`src/rtl/genius_pkg.sv`:
```
// Shared types and helpers for the Genius (Simon) game controller.
package genius_pkg;

  typedef enum logic [1:0] {
    GREEN  = 2'd0,
    RED    = 2'd1,
    BLUE   = 2'd2,
    YELLOW = 2'd3
  } color_t;

  typedef enum logic [2:0] {
    IDLE,
    ADD,
    SHOW_ON,
    SHOW_OFF,
    WAIT_IN,
    WIN,
    LOSE
  } state_t;

  localparam logic [15:0] LFSR_SEED = 16'hACE1;

  // Colour code to LED/button bit position.
  function automatic logic [3:0] onehot(input color_t c);
    logic [3:0] v;
    case (c)
      GREEN:   v = 4'b0001;
      RED:     v = 4'b0010;
      BLUE:    v = 4'b0100;
      default: v = 4'b1000;
    endcase
    return v;
  endfunction

endpackage

```
`src/rtl/genius_lfsr.sv`:
```
// Free-running 16-bit Fibonacci LFSR (taps 16,14,13,11) used as the colour source.
module genius_lfsr
  import genius_pkg::*;
(
  input  logic        clk,
  input  logic        rst_n,
  output logic [15:0] out
);

  logic feedback;

  assign feedback = out[0] ^ out[2] ^ out[3] ^ out[5];

  always_ff @(posedge clk or negedge rst_n) begin
    if (!rst_n) out <= LFSR_SEED;
    else        out <= {feedback, out[15:1]};
  end

endmodule

```
`src/rtl/genius_game_controller.sv`:
```
// Genius/Simon sequencer: grows a random colour sequence, plays it back on the
// LEDs, checks the player's replay and reports level, win and lose.
module genius_game_controller
  import genius_pkg::*;
#(
  parameter int unsigned MAX_LEN        = 16,
  parameter int unsigned LED_ON_CYCLES  = 25_000_000,
  parameter int unsigned LED_OFF_CYCLES = 12_500_000,
  parameter int unsigned TIMEOUT_CYCLES = 250_000_000
) (
  input  logic       clk,
  input  logic       rst_n,
  input  logic       start,
  input  logic [3:0] btn_edge,
  output logic [3:0] led,
  output logic [5:0] level,
  output logic       busy,
  output logic       win,
  output logic       lose
);

  localparam int unsigned SHOW_MAX = (LED_ON_CYCLES > LED_OFF_CYCLES) ? LED_ON_CYCLES : LED_OFF_CYCLES;
  localparam int unsigned CNT_MAX  = (SHOW_MAX > TIMEOUT_CYCLES) ? SHOW_MAX : TIMEOUT_CYCLES;
  localparam int unsigned CW       = $clog2(CNT_MAX);
  localparam int unsigned IW       = $clog2(MAX_LEN);

  localparam logic [CW-1:0] ON_LAST   = CW'(LED_ON_CYCLES - 1);
  localparam logic [CW-1:0] OFF_LAST  = CW'(LED_OFF_CYCLES - 1);
  localparam logic [CW-1:0] TO_LAST   = CW'(TIMEOUT_CYCLES - 1);
  localparam logic [5:0]    MAX_LEN_V = 6'(MAX_LEN);

  state_t          state, state_d;
  logic [5:0]      len, len_d;
  logic [5:0]      idx, idx_d;
  logic [CW-1:0]   cnt, cnt_d;
  logic [3:0]      led_d;
  logic            busy_d, win_d, lose_d;
  logic            seq_we;
  color_t          seq [MAX_LEN];
  color_t          new_color, exp_color, show_color;
  logic [15:0]     lfsr;
  logic            unused_lfsr;

  genius_lfsr u_lfsr (
    .clk   (clk),
    .rst_n (rst_n),
    .out   (lfsr)
  );

  assign new_color   = color_t'(lfsr[1:0]);
  assign unused_lfsr = ^lfsr[15:2];

  always_ff @(posedge clk or negedge rst_n) begin
    if (!rst_n) begin
      state <= IDLE;
      len   <= '0;
      idx   <= '0;
      cnt   <= '0;
      led   <= '0;
      level <= '0;
      busy  <= 1'b0;
      win   <= 1'b0;
      lose  <= 1'b0;
    end else begin
      state <= state_d;
      len   <= len_d;
      idx   <= idx_d;
      cnt   <= cnt_d;
      led   <= led_d;
      level <= len_d;
      busy  <= busy_d;
      win   <= win_d;
      lose  <= lose_d;
    end
  end

  // Sequence memory is not reset; only entries below len are ever read.
  always_ff @(posedge clk) begin
    if (seq_we) seq[len[IW-1:0]] <= new_color;
  end

  always_comb begin
    state_d   = state;
    len_d     = len;
    idx_d     = idx;
    cnt_d     = cnt;
    seq_we    = 1'b0;
    exp_color = seq[idx[IW-1:0]];

    case (state)
      IDLE, WIN, LOSE: begin
        if (start) begin
          len_d   = '0;
          state_d = ADD;
        end
      end
      ADD: begin
        seq_we  = 1'b1;
        len_d   = len + 6'd1;
        idx_d   = '0;
        cnt_d   = '0;
        state_d = SHOW_ON;
      end
      SHOW_ON: begin
        if (cnt == ON_LAST) begin
          cnt_d   = '0;
          state_d = SHOW_OFF;
        end else begin
          cnt_d = cnt + CW'(1);
        end
      end
      SHOW_OFF: begin
        if (cnt == OFF_LAST) begin
          cnt_d = '0;
          if (idx == len - 6'd1) begin
            idx_d   = '0;
            state_d = WAIT_IN;
          end else begin
            idx_d   = idx + 6'd1;
            state_d = SHOW_ON;
          end
        end else begin
          cnt_d = cnt + CW'(1);
        end
      end
      WAIT_IN: begin
        // A press in the timeout's last cycle takes precedence over the timeout.
        if (btn_edge != 4'b0000) begin
          if (btn_edge == onehot(exp_color)) begin
            if (idx == len - 6'd1) begin
              state_d = (len == MAX_LEN_V) ? WIN : ADD;
            end else begin
              idx_d = idx + 6'd1;
              cnt_d = '0;
            end
          end else begin
            state_d = LOSE;
          end
        end else if (cnt == TO_LAST) begin
          state_d = LOSE;
        end else begin
          cnt_d = cnt + CW'(1);
        end
      end
      default: state_d = IDLE;
    endcase

    // First colour of a new game is being written this cycle, so bypass memory.
    show_color = (state == ADD && len == 6'd0) ? new_color : seq[idx_d[IW-1:0]];

    led_d = 4'b0000;
    if (state_d == SHOW_ON)  led_d = onehot(show_color);
    else if (state_d == WIN) led_d = 4'b1111;

    busy_d = !(state_d inside {IDLE, WIN, LOSE});
    win_d  = (state_d == WIN);
    lose_d = (state_d == LOSE);
  end

endmodule

```
`config.mk`:
```
export PLATFORM = asap7
export DESIGN_NAME = genius_game_controller
export DESIGN_NICKNAME = d
export VERILOG_FILES = /design/src/rtl/genius_pkg.sv /design/src/rtl/genius_lfsr.sv /design/src/rtl/genius_game_controller.sv
export SDC_FILE = /design/constraint.sdc
export NUM_CORES = 1
export LEC_CHECK = 0
export BUFFER_PORTS_ARGS = -buffer_cell BUFx4_ASAP7_75t_R
export CAP_MARGIN = 20
export CORE_UTILIZATION = 45
export CORNER = WC
export CTS_CLUSTER_DIAMETER = 20
export DETAILED_ROUTE_END_ITERATION = 8
export GPL_ROUTABILITY_DRIVEN = 0
export MAX_ROUTING_LAYER = M5
export PLACE_DENSITY = 0.71
export SLEW_MARGIN = 10
export SYNTH_ARGS = -nofsm -noshare
export SYNTH_HDL_FRONTEND = slang
export SYNTH_SLANG_ARGS = --single-unit
export TNS_END_PERCENT = 20
```
`constraint.sdc`:
```
# times in ps, capacitances in fF
create_clock -name clk -period 780 [get_ports clk]
set_input_delay 156 -clock clk [delete_from_list [all_inputs] [get_ports clk]]
set_output_delay 156 -clock clk [all_outputs]
set_load 5 [all_outputs]
```
==> run_results.csv, run 1 <==
group,metric,value,unit
outcome,status,"finished, violations left",
outcome,violations,"negative setup slack",
global_route,grt_pass1_vias,5968,
synthesis,synth_ff_type,"DFFASRHQNx1",
sta,rsz0062_at_grt,"true",
drt,wl_per_cell,2.02,um
clocking,root_buffer,"BUFx4",
worst_setup_path,timing.rr.end,"led[1]",
clocking,cts_inserted_buffers,9,
run,max_cap_viol_count,0,
drt,ant_nets,0,
clocking,cts_buffer_depth,2,
worst_setup_path,timing.rr.start,"idx[0]",
drt,m2Wirelength,738,um
worst_setup_path,cp_common_cell,"OA211x2",
worst_setup_path,crit_path_top_delay_cell,"DFFASRHQNx1",
die,die_area,258,um2
synthesis,ys_seq_area_frac,0.386,
worst_setup_path,crit_type,"reg2reg",
clocking,h-tree-depth,3,
worst_setup_path,worst_ep_arrival_time,907,ps
place,portBuffers,19,
sta,max_slew.worst_pin.slew,242,ps
power,p_leak,1270,nW
place,hpwlAfterDp,1410,um
sta,setup_ws,-37.9,ps
final_layout,final_common_cell,"INVx1",
min_path,hp-class,"reg2reg",
die,rows,51,
final_layout,antenna_cells,0,
worst_setup_path,crit_path_cell_trace,"BUFx3 > AND2x2 > AO21x1 > AO22x2 > OAI21x1 > AOI221x1 > OR3x2 > AND3x4 > OA211x2 > OA21x2 > OA211x2 > OR3x1 > AO221x1 > AO32x1",
min_path,holdPathEnd,"u_lfsr.out[12]",
synthesis,yosys_warnings,1,
die,die_h,16.1,um
final_layout,final_cells,909,
final_layout,layout-drive-gt1-share,0.356,
die,start_util,0.462,
die,die_w,16.1,um
sta,layout_min_cycle_time,818,ps
final_layout,n_fill_cell,995,
synthesis,yosys.area.top_type,"DFFASRHQNx1",
clocking,cts.reportedPaths.clkPinSlew,43,ps
clocking,clkLatencyLatePin,98,ps
final_layout,nNetsFinal,810,
global_route,grt_usage,0.111,
worst_setup_path,r2r_cells,14,
worst_setup_path,path_max_fanout,8,
place,dpl.cell_count,885,
drt,top_layer_used,"M5",
drt,wl_m4,148,um
worst_setup_path,worst_ep_required_time,869,ps
clocking,clkSinkCount,98,
sta,clock_skew,8.60,ps
synthesis,ys_ff_latch,98,
global_route,grt_pass1_wl,2890,um
synthesis,synth.distinct_cells,46,
drt,drt_iter0_markers,192,
worst_setup_path,reg2reg_slack,-38,ps
global_route,globalRoute.totalOverflow,0,
synthesis,syn_avg_cell_area,0.133,um2
sta,setup_violations,12,
power,ir_worst_vdd,1.04,mV
sta,slew_headroom,0.243,
drt,dr.pass1.iters,4,
worst_setup_path,slowest_delay,126,ps
worst_setup_path,end_kind,"flop",
synthesis,synth.top_cell.area_share,0.281,
global_route,grt_max_degree,35,
worst_setup_path,crit_family,"compound AO/OA/AOI/OAI gates",
sta,fmax,1220,MHz
worst_setup_path,cp-start-kind,"flop",
drt,drcViolationCount,0,
die,core_area,193,um2
clocking,tritoncts,"done",
synthesis,synth_area,89.0,um2
drt,viasPerCell,7.25,
synthesis,ys_top_cells_by_area,"DFFASRHQNx1 28%, DFFHQNx1 10%, NAND2x1 6.4%",
sta,hold_viol_final,0,
final_layout,areaGrowthSynthToFinish,13.9,%
power,power_density,2780,nW/um2
synthesis,synthCells,668,
min_path,min-delay-start,"u_lfsr.out[13]",
drt,route.m3.wl,922,um
sta,drv_slew,0,
sta,tns,-229,ps
drt,vias,6586,
sta,finalCritPeriodShare,1.05,
final_layout,layout_common_cells,"74 x INVx1, 66 x DFFASRHQNx1, 66 x TIEHIx1, 65 x NAND2x1, 64 x BUFx2",
min_path,hold_depth,1,
worst_setup_path,critPathBufInv,1,
drt,wirelength,1830,um
die,io_pins,20,
synthesis,synth_async_sr_flop_share,0.673,
worst reg2reg max path, stage by stage, from the launching register on:
cell and delay [ps]:
DFFASRHQNx1 126, BUFx3 54, AND2x2 34, AO21x1 32, AO22x2 41, OAI21x1 32, AOI221x1 48, OR3x2 77
AND3x4 53, OA211x2 62, OA21x2 49, OA211x2 55, OR3x1 52, AO221x1 50, AO32x1 46
stage by stage:
stage	instance area (um2)	total power, mW	utilization	hold slack [ps]	worst slack [ps]
after floorplan	92.0	0.202	-	67.2	-40.8
after global placement	98.8	0.220	0.513	68.6	-15.0
after detailed placement	98.8	0.222	0.513	68.2	-23.5
after CTS	101	0.280	0.524	63.8	-27.7
after global routing	101	0.291	0.526	64.6	-53.0
final	101	0.281	0.526	62.2	-37.9
sequential cells by signal, summed over array words and instances, names as in the netlist, 3 cells and up:
name	flops
len	6
seq	32
state	3
idx	6
u_lfsr.out	16
led	4
cnt	28
cells by family after synthesis:
| family | share of synthesized area |
|---|---|
| flip-flops | 0.386 |
| buffers and inverters | 0.0797 |
| other | 0.000492 |
| AND/OR/NAND/NOR | 0.268 |
| adder cells (fa/ha/maj) | 0.00148 |
| AO/OA/AOI/OAI | 0.224 |
| XOR/XNOR | 0.0398 |
synthesized netlist by cell type (all sizes together) (2+ instances only):
| cell | n |
|---|---|
| AND2 | 48 |
| AND3 | 35 |
| AND4 | 17 |
| AO21 | 53 |
| AO22 | 10 |
| AO221 | 5 |
| AO32 | 6 |
| AOI21 | 3 |
| AOI22 | 4 |
| AOI221 | 5 |
| BUF | 43 |
| DFFASRHQN | 66 |
| DFFHQN | 32 |
| INV | 77 |
| NAND2 | 65 |
| NOR2 | 13 |
| OA21 | 45 |
| OA211 | 7 |
| OA31 | 12 |
| OA33 | 2 |
| OAI21 | 16 |
| OR2 | 19 |
| OR3 | 22 |
| OR4 | 15 |
| OR5 | 19 |
| XNOR2 | 12 |
| XOR2 | 10 |
final cells by class:
| class | instances | area, um2 | area share |
|---|---|---|---|
| Clock buffer | 12 | 1.17 | 0.0115 |
| Clock inverter | 3 | 0.248 | 0.00245 |
| Inverter | 77 | 3.43 | 0.0338 |
| Multi-Input combinational cell | 452 | 48.0 | 0.474 |
| Sequential cell | 98 | 34.4 | 0.339 |
| Tap cell | 102 | 2.97 | 0.0294 |
| Tie cell | 66 | 2.89 | 0.0285 |
| Timing Repair Buffer | 99 | 8.25 | 0.0815 |
what timing repair did:
item	4_1_cts	5_1_grt
gates resized for setup	11	7
endpoints found under the setup margin	16	28
hold buffers	0	0
pin swaps	15	17
cloned	3	1
setup buffers	2	3
worst max path at each step:
| stage | from | to | depth (start not counted) | slack (ps) |
|---|---|---|---|---|
| 6_report | idx[0] | led[1] | 14 | -38 |
| 5_1_grt | idx[0] | led[0] | 14 | -53 |
| 4_1_cts | idx[0] | led[1] | 14 | -28 |
| 3_5_place_dp | idx[0] | led[2] | 15 | -24 |
| 3_3_place_gp | idx[0] | led[3] | 15 | -15 |
| 2_1_floorplan | cnt[2] | led[1] | 14 | -41 |
power breakdown:
group          switching, mW  internal, mW
clock network         0.0374        0.0216
registers            0.00594        0.0988
logic                 0.0605        0.0557
total                  0.104         0.176
metal layers:
layer	GRT usage	up-vias
M3	0.175	340
M6	-	0
M4	0.0194	39
M2	0.204	3685
M5	0.0138	0
M1	-	2522
M7	-	-
Note: power is estimated with default switching activity, not from simulation.
==> run 2, diff against run 1 <==
--- a/config.mk
+++ b/config.mk
@@ -7,13 +7,13 @@
 export LEC_CHECK = 0
 export BUFFER_PORTS_ARGS = -buffer_cell BUFx4_ASAP7_75t_R
 export CAP_MARGIN = 20
-export CORE_UTILIZATION = 45
+export CORE_UTILIZATION = 31
 export CORNER = WC
 export CTS_CLUSTER_DIAMETER = 20
 export DETAILED_ROUTE_END_ITERATION = 8
 export GPL_ROUTABILITY_DRIVEN = 0
 export MAX_ROUTING_LAYER = M5
-export PLACE_DENSITY = 0.71
+export PLACE_DENSITY = 0.55
 export SLEW_MARGIN = 10
 export SYNTH_ARGS = -nofsm -noshare
 export SYNTH_HDL_FRONTEND = slang
==> run 2 against run 1 <==
  * The run still ends with negative setup slack unresolved
  * Largest cell class unchanged
  * Global-route usage shrank 2.5 points
  * Worst setup slack gained 13 ps
  * Non-clock buffer count grew 19
  * Highest routed layer unchanged
  * Register-to-register slack gained 13 ps
  * Combinational power grew 4%
  * Sequential share of layout area shrank 0.92 points
  * Wire length grew 5.5%
  * Power grew 4.9%
==> run_results.csv, run 2 (synthesis gave the netlist of run 1 again) <==
group,metric,value,unit
final_layout,final_cells,950,
sta,clock_skew,9.45,ps
global_route,grt_pass1_vias,5768,
final_layout,areaGrowthSynthToFinish,17.0,%
place,dp_slack,-25.2,ps
worst_setup_path,crit_path_top_delay_cell,"DFFASRHQNx1",
final_layout,final_area,104,um2
global_route,grt_max_degree,35,
sta,rsz0062_at_grt,"true",
drt,dr.pass1.iters,4,
final_layout,multi_input_area,47.9,um2
sta,finalCritPeriodShare,1.03,
worst_setup_path,worst_ep_arrival_time,897,ps
worst_setup_path,end_kind,"flop",
drt,ant_nets,0,
power,p_leak,1320,nW
sta,drv_slew,0,
sta,fmax,1240,MHz
drt,wl_per_cell,2.03,um
worst_setup_path,reg2reg_slack,-25,ps
drt,drcViolationCount,0,
power,power_density,2830,nW/um2
worst_setup_path,critPathBufInv,1,
place,post_dp_cell_area,101,um2
sta,max_slew.worst_pin.slew,228,ps
die,die_h,18.9,um
worst_setup_path,crit_family,"compound AO/OA/AOI/OAI gates",
clocking,tritoncts,"done",
die,die_w,18.9,um
clocking,h-tree-depth,3,
power,p_comb_frac,0.414,
power,clockPowerShare,0.235,
die,rows,62,
drt,wl_m4,122,um
clocking,cts.reportedPaths.clkPinSlew,48,ps
worst_setup_path,cp-start-kind,"flop",
drt,vias,6511,
sta,setup_violations,6,
power,p_int,0.184,mW
final_layout,register_area,34.4,um2
place,hpwlAfterDp,1460,um
min_path,hp-class,"reg2reg",
final_layout,layout-drive-gt1-share,0.375,
power,ir_worst_vdd,0.830,mV
sta,layout_min_cycle_time,805,ps
clocking,cts_buffer_depth,2,
sta,slew_headroom,0.289,
worst_setup_path,path_max_fanout,7,
place,portBuffers,19,
power,seqPwrFrac,0.351,
final_layout,nNetsFinal,828,
global_route,grt_usage,0.0852,
die,core_area,283,um2
sta,holdWs,66.4,ps
clocking,cts_inserted_buffers,9,
die,io_pins,20,
final_layout,final_common_cell,"BUFx2",
final_layout,fin_util,0.368,
final_layout,largest_reg_flops,32,
worst_setup_path,slowest_delay,117,ps
clocking,clkSinkCount,98,
power,switching_power,0.110,mW
run,max_cap_viol_count,0,
power,p_sw_frac,0.374,
clocking,clkLatencyLatePin,100,ps
die,start_util,0.314,
global_route,globalRoute.totalOverflow,0,
place,dpl.cell_count,926,
outcome,status,"finished, violations left",
final_layout,layout_common_cells,"78 x BUFx2, 73 x INVx1, 66 x DFFASRHQNx1, 66 x TIEHIx1, 65 x NAND2x1",
drt,m2Wirelength,860,um
die,die_area,359,um2
drt,viasPerCell,6.85,
final_layout,antenna_cells,0,
clocking,root_buffer,"BUFx4",
worst_setup_path,crit_path_cell_trace,"BUFx3 > AND2x2 > AO21x1 > AO22x2 > OR3x1 > AND3x1 > OR3x2 > AND3x4 > OA211x2 > OA21x2 > OA211x2 > OR3x1 > AO221x1 > AO32x1",
drt,route.m3.wl,930,um
worst_setup_path,crit_type,"reg2reg",
drt,drt_iter0_markers,118,
sta,setup_ws,-24.7,ps
final_layout,n_fill_cell,1444,
global_route,grt_pass1_wl,3010,um
drt,top_layer_used,"M5",
outcome,violations,"negative setup slack",
sta,hold_viol_final,0,
worst_setup_path,worst_ep_required_time,872,ps
drt,wirelength,1930,um
## run 2: area by class of cell
type | instances | share of cell area
Multi-Input combinational cell | 451 | 0.460
Sequential cell | 98 | 0.330
Timing Repair Buffer | 118 | 0.0937
Tap cell | 124 | 0.0347
Inverter | 77 | 0.0330
Tie cell | 66 | 0.0277
Clock buffer | 11 | 0.0116
Clock inverter | 5 | 0.00896
## run 2: power by group through the flow
stage	logic [mW]	clock network (mW)	registers (mW)
after global routing	0.128	0.0743	0.104
after CTS	0.121	0.0716	0.104
after global placement	0.118	0	0.107
final	0.122	0.0694	0.104
after detailed placement	0.118	0	0.107
after floorplan	0.0943	0	0.107
## run 2: worst register-to-register path: stages, from the launching register on
cell and delay (ps):
DFFASRHQNx1 117, BUFx3 48, AND2x2 34, AO21x1 32, AO22x2 45, OR3x1 53
AND3x1 32, OR3x2 67, AND3x4 56, OA211x2 63, OA21x2 50, OA211x2 56
OR3x1 51, AO221x1 50, AO32x1 46
## run 2: what timing repair did
item                                    in CTS  in global routing
hold buffers                                 0                  0
gates cloned                                 3                  0
hold endpoints to repair                     0                  0
endpoints found under the setup margin      11                 29
pin swaps                                   12                 16
setup buffers                                3                  2
resized for setup                           11                  8
## run 2: routing by layer
metal | vias to the layer above | global-route usage
M5 | 0 | 0.0111
M3 | 257 | 0.128
M6 | 0 | -
M2 | 3675 | 0.167
M1 | 2556 | -
M7 | - | -
M4 | 23 | 0.0123
## run 2: stage by stage
stage | power (mW) | setup TNS, ps
2_1_floorplan | 0.202 | -249
3_3_place_gp | 0.225 | -75.9
3_5_place_dp | 0.225 | -133
4_1_cts | 0.296 | -87.4
5_1_grt | 0.306 | -268
6_report | 0.295 | -102
## run 2: final timing paths
path,depth (start not counted),to,from
worst min-delay path,1,u_lfsr.out[3],u_lfsr.out[4]
min in group asynchronous,1,u_lfsr.out[8],rst_n
worst max register to register,14,led[1],idx[0]
worst max-delay path,14,led[1],idx[0]
worst min register to register,1,u_lfsr.out[3],u_lfsr.out[4]
max in group asynchronous,2,cnt[22],rst_n
